--- config.mk ---
export PLATFORM = asap7
export DESIGN_NAME = ps2_keyboard
export DESIGN_NICKNAME = d
export VERILOG_FILES = /design/src/rtl/ps2_keyboard.sv
export SDC_FILE = /design/constraint.sdc
export NUM_CORES = 1
export LEC_CHECK = 0
export ABC_AREA = 1
export BUFFER_PORTS_ARGS = -buffer_cell BUFx4_ASAP7_75t_R
export CAP_MARGIN = 5
export CORE_MARGIN = 1
export CORE_UTILIZATION = 62
export CORNER = BC
export CTS_CLUSTER_DIAMETER = 40
export DETAILED_ROUTE_END_ITERATION = 6
export PLACE_DENSITY_LB_ADDON = 0.15
export SLEW_MARGIN = 30
export SYNTH_ARGS = -nofsm -noshare
export SYNTH_HDL_FRONTEND = slang
export SYNTH_SLANG_ARGS = --single-unit
--- constraint.sdc ---
# times in ps, capacitances in fF
create_clock -name clk -period 290 [get_ports clk]
set_clock_uncertainty 5 [all_clocks]
set_input_delay 43.5 -clock clk [delete_from_list [all_inputs] [get_ports clk]]
set_output_delay 43.5 -clock clk [all_outputs]
set_load 3 [all_outputs]
--- src/rtl/ps2_keyboard.sv ---
// PS/2 keyboard receiver: synchronizes the raw PS/2 lines, decodes
// 11-bit frames (start, 8 data LSB-first, odd parity, stop) and queues
// good scan codes in a small FIFO. The FIFO is read through data_out/ren.
module ps2_keyboard #(
  parameter int unsigned DEPTH   = 8,
  parameter int unsigned TIMEOUT = 50000
) (
  input  logic        clk,
  input  logic        rst,
  input  logic        ps2_clk,
  input  logic        ps2_data,
  input  logic        ren,
  output logic [15:0] data_out
);

  localparam int unsigned AW = $clog2(DEPTH);
  localparam int unsigned TW = $clog2(TIMEOUT + 1);
  localparam logic [TW-1:0] TO_LIM = TW'(TIMEOUT);

  typedef enum logic [1:0] {
    IDLE,
    DATA,
    PARITY,
    STOP
  } state_e;

  // ---------------------------------------------------------------------
  // Input synchronizers and falling-edge detection
  // ---------------------------------------------------------------------
  logic clk_s1_q, clk_s1_d;
  logic clk_s2_q, clk_s2_d;
  logic clk_prev_q, clk_prev_d;
  logic dat_s1_q, dat_s1_d;
  logic dat_s2_q, dat_s2_d;
  logic fall;
  logic bit_in;

  // Next-state of the synchronizer chain
  always_comb begin
    clk_s1_d   = ps2_clk;
    clk_s2_d   = clk_s1_q;
    clk_prev_d = clk_s2_q;
    dat_s1_d   = ps2_data;
    dat_s2_d   = dat_s1_q;
  end

  // Synchronizer flops idle high, matching the PS/2 bus idle level
  always_ff @(posedge clk) begin
    if (rst) begin
      clk_s1_q   <= 1'b1;
      clk_s2_q   <= 1'b1;
      clk_prev_q <= 1'b1;
      dat_s1_q   <= 1'b1;
      dat_s2_q   <= 1'b1;
    end else begin
      clk_s1_q   <= clk_s1_d;
      clk_s2_q   <= clk_s2_d;
      clk_prev_q <= clk_prev_d;
      dat_s1_q   <= dat_s1_d;
      dat_s2_q   <= dat_s2_d;
    end
  end

  assign fall   = clk_prev_q & ~clk_s2_q;
  assign bit_in = dat_s2_q;

  // ---------------------------------------------------------------------
  // Frame receiver
  // ---------------------------------------------------------------------
  state_e          state_q, state_d;
  logic [2:0]      bit_cnt_q, bit_cnt_d;
  logic [7:0]      shift_q, shift_d;
  logic            par_q, par_d;
  logic [TW-1:0]   timer_q, timer_d;
  logic            push_req;

  // Frame decode; a falling edge takes priority over the inactivity timeout
  always_comb begin
    state_d   = state_q;
    bit_cnt_d = bit_cnt_q;
    shift_d   = shift_q;
    par_d     = par_q;
    timer_d   = timer_q;
    push_req  = 1'b0;
    if (fall) begin
      timer_d = '0;
      unique case (state_q)
        IDLE: begin
          if (!bit_in) begin
            state_d   = DATA;
            bit_cnt_d = '0;
            shift_d   = '0;
          end
        end
        DATA: begin
          shift_d   = {bit_in, shift_q[7:1]};
          bit_cnt_d = bit_cnt_q + 3'd1;
          if (bit_cnt_q == 3'd7) state_d = PARITY;
        end
        PARITY: begin
          par_d   = bit_in;
          state_d = STOP;
        end
        STOP: begin
          state_d  = IDLE;
          push_req = bit_in & (^{shift_q, par_q});
        end
        default: state_d = IDLE;
      endcase
    end else if (state_q != IDLE) begin
      if (timer_q == TO_LIM) begin
        state_d = IDLE;
        timer_d = '0;
      end else begin
        timer_d = timer_q + TW'(1);
      end
    end
  end

  // Receiver state registers
  always_ff @(posedge clk) begin
    if (rst) begin
      state_q   <= IDLE;
      bit_cnt_q <= '0;
      shift_q   <= '0;
      par_q     <= 1'b0;
      timer_q   <= '0;
    end else begin
      state_q   <= state_d;
      bit_cnt_q <= bit_cnt_d;
      shift_q   <= shift_d;
      par_q     <= par_d;
      timer_q   <= timer_d;
    end
  end

  // ---------------------------------------------------------------------
  // Scan-code FIFO
  // ---------------------------------------------------------------------
  logic [7:0]    mem_q [DEPTH];
  logic [AW:0]   rptr_q, rptr_d;
  logic [AW:0]   wptr_q, wptr_d;
  logic          ovf_q, ovf_d;
  logic          nonempty;
  logic          full;
  logic          pop;
  logic          push_ok;
  logic          ovf_set;
  logic [7:0]    head;

  // Pop is evaluated before push, so a full FIFO being read accepts the
  // incoming code; a set of overflow wins over the clear-on-read.
  always_comb begin
    nonempty = (rptr_q != wptr_q);
    full     = (rptr_q[AW] != wptr_q[AW]) && (rptr_q[AW-1:0] == wptr_q[AW-1:0]);
    pop      = ren & nonempty;
    push_ok  = push_req & (~full | pop);
    ovf_set  = push_req & full & ~pop;
    rptr_d   = pop     ? rptr_q + (AW+1)'(1) : rptr_q;
    wptr_d   = push_ok ? wptr_q + (AW+1)'(1) : wptr_q;
    if (ovf_set)  ovf_d = 1'b1;
    else if (ren) ovf_d = 1'b0;
    else          ovf_d = ovf_q;
  end

  // FIFO pointers and sticky overflow flag
  always_ff @(posedge clk) begin
    if (rst) begin
      rptr_q <= '0;
      wptr_q <= '0;
      ovf_q  <= 1'b0;
    end else begin
      rptr_q <= rptr_d;
      wptr_q <= wptr_d;
      ovf_q  <= ovf_d;
    end
  end

  // FIFO storage; contents are not cleared by reset
  always_ff @(posedge clk) begin
    if (!rst && push_ok) mem_q[wptr_q[AW-1:0]] <= shift_q;
  end

  // Combinational read view of the FIFO head
  always_comb begin
    head     = nonempty ? mem_q[rptr_q[AW-1:0]] : 8'h00;
    data_out = {6'b000000, ovf_q, nonempty, head};
  end

endmodule

==> Word level (Yosys, flattened, before mapping) <==
Memory sizes are Yosys's and may differ from the RTL's. A register that Yosys moved wholly into a read port is not among the register bits.
Cells that the tools add are included.
{ "op_classes": {"shift": 0, "addsub": 4, "n_eq_ne": 11, "n_lt_le_gt_ge": 0, "reduce_logical": 14, "n_mux": 20, "bitwise_logic": 10, "n_mul": 0, "div": 0} }
{ "ops": {"columns": ["cell", "count"], "rows": [
  ["$add 16x1->16 const B", 1],
  ["$eq 16x16->1 const B", 1],
  ["$mux 16", 1],
  ["$mux 8", 2],
  ["$pmux 8 s2", 1],
  ["$mux 2", 5],
  ["$reduce_bool 2->1", 5],
  ["$mux 3", 3],
  ["$reduce_xor 9->1", 1],
  ["$add 4x1->4 const B", 2],
  ["$pmux 2 s4", 1],
  ["$and 1x1->1", 6],
  ["$mux 1", 6],
  ["$ne 3x3->1 const B", 2],
  ["$pmux 3 s2", 1],
  ["$eq 2x2->1 const B", 2],
  ["$ne 4x4->1", 1],
  ["$reduce_and 4->1", 1],
  ["$add 3x1->3 const B", 1],
  ["$eq 3x3->1", 1],
  ["$eq 3x3->1 const B", 1],
  ["$not 1->1", 3],
  ["$reduce_and 3->1", 1],
  ["$eq 2x1->1 const B", 1],
  ["other kinds (8)", 9]
]} }
{ "word_totals": {"mem_bits_rw": 64, "mem_bits_ro": 0, "latch_bits": 0, "n_memories": 1, "register_bits": 44} }
{ "memory_table": {"columns": ["memory", "depth", "word_bits", "read_ports", "rd_clocked_by_memory_dff", "wr", "line_no", "text"], "rows": [
  ["mem_q", 8, 8, 1, 1, 1, "140", "logic [7:0] mem_q [DEPTH];"]
]} }

==> Longest topological paths before layout <==
Gate-level depths: netlist of the first run.
{ "logic_depth": {"ltp_word": 8, "ltp_mapped": 10, "mapped_depth_nobuf": 9} }

==> Worst setup path before layout of the first run <==
OpenSTA, ideal clock, no wires.
{ "synth_path": {"kind": "register -> register", "startpoint": "register shift_q[3]", "endpoint": "memory mem_q[7][0]", "stages_incl_launch_ff": 10, "setup_time_ps": 15.3, "slack_ps": 41.2, "n_path_buf": 1, "t_required_ps": 269.7, "arrival_ps": 228.5, "cell_sequence": "DFFHQNx1 XOR2x1 XOR2x1 NOR2x2 OAI21x1 AOI21x1 NAND3x2 BUFx12f NOR3x1 NOR2x2"} }
{ "synth_via": {"elab_chain_len": 8} }
{ "synth_lines": {"columns": ["element", "line_no", "text"], "rows": [
  ["start: declaration", "72", "logic [7:0] shift_q, shift_d;"],
  ["start signal: assignment", "131", "shift_q <= shift_d;"],
  ["$reduce_xor 9->1", "106", "push_req = bit_in & (^{shift_q, par_q});"],
  ["$and 1x1->1", "106", null],
  ["$mux 1", "87", "unique case (state_q)"],
  ["$mux 1", "85", "if (fall) begin"],
  ["$and 1x1->1", "157", "push_ok = push_req & (~full | pop);"],
  ["$logic_and 1x1->1", "181", "if (!rst && push_ok) mem_q[wptr_q[AW-1:0]] <= shift_q;"],
  ["$mux 1", "181", null],
  ["$mux 1 (implied by the code)", "181", null],
  ["end: declaration", "140", null]
]} }
No other way between the ends.

==> results.cfg, run 1 <==
[run_status]
status = completed

[clock_network]
cts-buffers-inserted = 9
cts_buffer_depth = 2
cts_max_level = 3
clkLatencyLatePin_ps = 52
cts.sinks = 111
cts_tree = done
clk_pin_slew_ps = 23
root_buffer = BUFx4
cts_setup_buffers = 0

[power]
switching_power_w = 0.000218
intPower_w = 0.000811
p_seq_share_pct = 55.7
combPwrFrac_pct = 1.9
clock_power_share_pct = 42.4
switching_share_pct = 21.2
peakVddDrop_mv = 4.12
p_leak_nw = 61.3
power_density_mw_per_mm2 = 10700

[detailed_routing]
drt_wl_total_um = 1640
first_iter_violations = 132
routed_via_density = 7.08
ant_nets = 0
firstDrtPassIters = 3
num_vias = 5766
drcViolationCount = 0
wl_per_cell_um = 2.01

[grt]
grt_pass1_vias = 5451
grt_pass1_wl_um = 2600
track_usage_pct = 10.4
grt_start_max_net_pins = 33
grt_overflow = 0

[critical_path]
r2r_setup_slack_ps = 21
critPathArrivalTime_ps = 237
required_ps = 242
rr_endpoint = mem_q[6][6]
path_class = register to output pin
r2r_start = shift_q[3]
path_max_fanout = 32
worstSetupStartpointType = register
r2r_cells = 9
end_kind = output pin
cp-endpoint = data_out[5]

[yosys]
yosysWarnings = 1
syn_area_per_cell_um2 = 0.128
yosysTopAreaCell = DFFHQNx1
ys_types = 36
synth_top_area_share_pct = 35.4
seq_area_frac_synth_pct = 35.4
synth_area_leaders = DFFHQNx1 (35%), AO21x1 (8.4%), NOR3x1 (7.7%), AOI21x1 (6.6%), NOR2x1 (5.4%)
syn_area_um2 = 91.5
synth_cells = 716
ys_ff_latch = 111

[placement]
dp_slack_ps = 26.4
gp_congestion = 0.559
placed_cell_area_um2 = 93.3
post-dp-hpwl_um = 1170
port_buffers = 14

[timing]
hold_ws_ps = 8.93
fmax_mhz = 3510
rsz0062_at_grt = false
finalWorstSetupSlack_ps = 4.95
final_max_slew_viol_count = 0
slew_headroom_pct = 71.8
fin_crit_sh_pct = 98.3
hold_viol = 0
tightest_slew_ps = 90.1
tns_ps = 0
setup_violations = 0
fin_crit_ps = 285

[floorplanning]
initial_utilization_pct = 63.7
core_area_um2 = 144
die_x_um = 14.2
placementRows = 44
die_area_um2 = 200
pin_count = 21
die_h_um = 14.2

[job]
drv_cap = 0

[final_layout]
nNetsFinal = 726
fin_area_um2 = 96.4
insertedDiodeCount = 0
area_growth_syn_to_layout_pct = 5.27
drive_gt1_share_pct = 20.7

[hold_path]
hold_class = input pin to register
-- per-layer routing --
layer  wire (um)  GRT usage [%]  share of wire (%)
M7             0              0                  0
M6             0              0                  0
M5            24           2.04                1.5
M4           117           2.78                7.1
M3           888           23.0                 54
M2           606           22.2                 37
-- cells by family (layout without fill, tap and decap cells) --
family          after synthesis  count (layout)  share of synthesized area (%)
compound gates              180             180                           20.3
xor+xnor                     15              15                           2.69
buf+inv                     137             142                           8.92
flops                       111             111                           35.4
other cells                   1               6                         0.0478
simple gates                272             272                           32.7
-- power by group through the flow --
stage	clock network (W)	logic, W	registers [W]
after detailed placement	0	0.0000190	0.000598
after global routing	0.000453	0.0000206	0.000574
final	0.000436	0.0000196	0.000574
after global placement	0	0.0000188	0.000598
after CTS	0.000438	0.0000190	0.000574
after floorplan	0	0.0000175	0.000598
-- Yosys cell counts (all sizes together) --
library cell,n
OA211,4
XOR2,7
OA21,10
AO22,7
AO21,88
NOR3,44
TIELO,1
AND2,26
OR4,4
XNOR2,8
DFFHQN,111
AOI211,3
AO32,9
NOR2,88
INV,97
OR2,4
AOI21,52
NAND3,7
BUF,40
OAI21,7
AND3,34
AND4,10
OR3,1
NAND2,54
-- worst min-delay path by stage --
stage,startpoint,to,slack (ps),cells past startpoint
after floorplan,dat_s1_q,bit_in,25,1
final,rst,wptr_q[1],9,2
after CTS,ps2_clk,clk_s1_q,2,2
after detailed placement,clk_s1_q,clk_prev_d,26,1
after global routing,rst,wptr_q[1],6,2
after global placement,dat_s1_q,bit_in,26,1
-- sequential cells by signal, summed over array words and instances (netlist names), 2 cells and up, named ones only --
register	count
bit_cnt_q	3
mem_q	64
rptr_q	4
shift_q	8
state_q	2
timer_q	16
wptr_q	4
-- through the flow --
| step | util, % | std cells | power (W) |
|---|---|---|---|
| after CTS | 66.9 | 812 | 0.00103 |
| after global placement | 64.9 | 796 | 0.000617 |
| after floorplan | - | 721 | 0.000615 |
| final | 67.1 | 814 | 0.00103 |
| after global routing | 67.1 | 814 | 0.00105 |
| after detailed placement | 64.9 | 796 | 0.000617 |
-- area by class of cell --
class                           instances  area [um2]
Clock buffer                           14        2.42
Clock inverter                          2       0.437
Fill cell                             762        47.3
Inverter                               97        4.46
Multi-Input combinational cell        467        51.0
Sequential cell                       111        32.4
Tap cell                               88        2.57
Tie cell                                6       0.262
Timing Repair Buffer                   29        2.89
-- worst max-delay path, cell delays in order, from the launching register on --
cell and delay, ps:
DFFHQNx1 42, BUFx3 28, AO21x1 26, AO21x1 17, AO32x1 23, NOR2x1 10, BUFx4 21
-- cell usage in the layout, fill, tap and decap left out, drive strengths merged, types with 6 or more instances in the layout --
cell type  instances
OAI21              7
AND2              26
AO22               7
AND4              10
NOR3              44
AOI21             52
NOR2              88
AO32               9
XNOR2              8
DFFHQN           111
OA21              10
TIELO              6
XOR2               7
INV               98
AO21              88
BUF               43
NAND2             54
AND3              34
NAND3              7
-- timing repair --
item / CTS / global route
resized for setup: 1 / 2
hold buffers: 0 / 2
pin swaps: 0 / 0
setup endpoints to repair: 1 / 2
hold endpoints to repair: 0 / 2
Power figures use the tool's default switching activity.
==> run 2: changes to the inputs <==
--- a/config.mk
+++ b/config.mk
@@ -8,6 +8,7 @@
 export ABC_AREA = 1
 export BUFFER_PORTS_ARGS = -buffer_cell BUFx4_ASAP7_75t_R
 export CAP_MARGIN = 5
+export CORE_ASPECT_RATIO = 0.7
 export CORE_MARGIN = 1
 export CORE_UTILIZATION = 62
 export CORNER = BC
==> constraint.sdc (replaced) <==
# times in ps, capacitances in fF
create_clock -name clk -period 290 [get_ports clk]
set_clock_uncertainty 5 [all_clocks]
set_input_delay 29 -clock clk [delete_from_list [all_inputs] [get_ports clk]]
set_output_delay 29 -clock clk [all_outputs]
set_load 3 [all_outputs]
==> run 2 against run 1 <==
Compared with the run above:
- die area increased by 0.38%
- flip-flop and latch count unchanged
- critical path type unchanged
- global-route usage rose by 0.40 points
- setup slack better by 12 ps
- sequential share of layout area up 0.56 points
- largest cell class unchanged
- combinational power rose by 2%
- clock-buffer cell count grew 1
==> results.cfg, run 2 (same netlist as run 1, synthesis figures left out) <==
[run_status]
status = completed

[placement]
gp_congestion = 0.588
placed_cell_area_um2 = 92.7
port_buffers = 14
post-dp-hpwl_um = 1240

[timing]
fmax_mhz = 3660
fin_crit_sh_pct = 94.3
rsz0062_at_grt = false
tightest_slew_ps = 88.7
hold_viol = 0
slew_headroom_pct = 72.3
tns_ps = 0
final_max_slew_viol_count = 0
setup_violations = 0
fin_crit_ps = 273

[power]
p_leak_nw = 60.1
p_seq_share_pct = 61.8
intPower_w = 0.000726
switching_power_w = 0.000203
combPwrFrac_pct = 2.2
power_density_mw_per_mm2 = 9800
peakVddDrop_mv = 3.89
clock_power_share_pct = 36.0
switching_share_pct = 21.8

[detailed_routing]
num_vias = 5932
firstDrtPassIters = 3
first_iter_violations = 142
ant_nets = 0
drcViolationCount = 0
wl_per_cell_um = 2.11
drt_wl_total_um = 1690
routed_via_density = 7.42

[final_layout]
insertedDiodeCount = 0
largest_reg_flops = 64
final_cell_mix = DFFHQNx1 (111), AO21x1 (88), INVx1 (83)
drive_gt1_share_pct = 20.7
final_common_cell = DFFHQNx1
fillCellCount = 741
area_growth_syn_to_layout_pct = 3.54
fin_area_um2 = 94.8
nNetsFinal = 725

[floorplanning]
core_area_um2 = 145
placementRows = 37
die_x_um = 16.5
die_h_um = 12.2
die_area_um2 = 201
pin_count = 21
initial_utilization_pct = 63.3

[critical_path]
end_kind = output pin
worstSetupStartpointType = register
path_max_fanout = 16
required_ps = 256
path_class = register to output pin
critPathArrivalTime_ps = 239
r2r_start = wptr_q[1]

[clock_network]
cts_tree = done
cts_max_level = 3
clk_pin_slew_ps = 23
clkLatencyLatePin_ps = 51
root_buffer = BUFx4
cts_buffer_depth = 2
cts-buffers-inserted = 9
cts_setup_buffers = 0
cts.sinks = 111

[hold_path]
worstHoldStart = ps2_clk
hold_class = input pin to register

[grt]
grt_start_max_net_pins = 33
grt_pass1_wl_um = 2760
grt_overflow = 0
grt_pass1_vias = 5507
track_usage_pct = 10.8

[job]
drv_cap = 0
==> run 2: cell count changes in the layout (fill, tap and decap cells not counted) <==
cell	delta
INVx2	+1
BUFx6f	-1
CKINVDCx5p33	-1
INVx1	-1
INVx5	+1
INVx6	-1
BUFx3	-1
BUFx2	+3
BUFx12	+2
BUFx24	-3
==> run 2: worst paths after layout <==
path,endpoint,slack [ps],depth (start not counted)
min reg2reg,bit_in,23,1
min,clk_s1_q,3,3
max,data_out[1],17,6
max reg2reg,mem_q[1][2],22,8
==> run 2: metal layers <==
metal  global-route usage [%]  vias to the layer above  wire, um
M1                          -                     2333         -
M2                       28.8                     3200       734
M3                       19.1                      367       744
M4                       3.17                       32       179
M5                       2.01                        0        28
M6                          0                        0         0
M7                          0                        -         0
==> run 2: timing repair <==
action,in CTS,in global routing
endpoints found under the setup margin,0,7
hold buffers,3,0
resized for setup,0,1
hold endpoints to repair,3,0
==> run 2: final cells by class <==
class | count | area, um2 | area share, %
Inverter | 97 | 4.48 | 4.72
Clock inverter | 1 | 0.102 | 0.108
Sequential cell | 111 | 32.4 | 34.2
Clock buffer | 15 | 1.72 | 1.82
Timing Repair Buffer | 28 | 2.73 | 2.88
Tie cell | 6 | 0.262 | 0.277
Multi-Input combinational cell | 467 | 51.0 | 53.8
Tap cell | 74 | 2.16 | 2.28
==> run 2: worst max-delay path, cell delays in order (launching register included) <==
cell      delay [ps]
DFFHQNx1          46
INVx1             37
AO21x1            26
AO21x1            18
AO32x1            24
NOR2x1             9
BUFx4             20
==> run 2: metrics by stage <==
stage	total power (W)	hold slack (ps)	setup WS, ps	util [%]	instances
after floorplan	0.000615	25.4	41.2	-	721
after detailed placement	0.000617	25.9	29.5	64.1	780
final	0.000928	2.76	16.5	65.6	799
after CTS	0.000930	1.69	1.18	65.5	799
after global routing	0.000948	0.432	10.8	65.6	799
after global placement	0.000617	25.6	32.0	64.1	780
==> run 2: power groups by stage <==
stage	combinational, W	clock (W)	sequential (W)
5_1_grt	0.0000210	0.000353	0.000574
3_3_place_gp	0.0000189	0	0.000598
2_1_floorplan	0.0000175	0	0.000598
3_5_place_dp	0.0000190	0	0.000598
4_1_cts	0.0000199	0.000336	0.000574
6_report	0.0000200	0.000335	0.000574
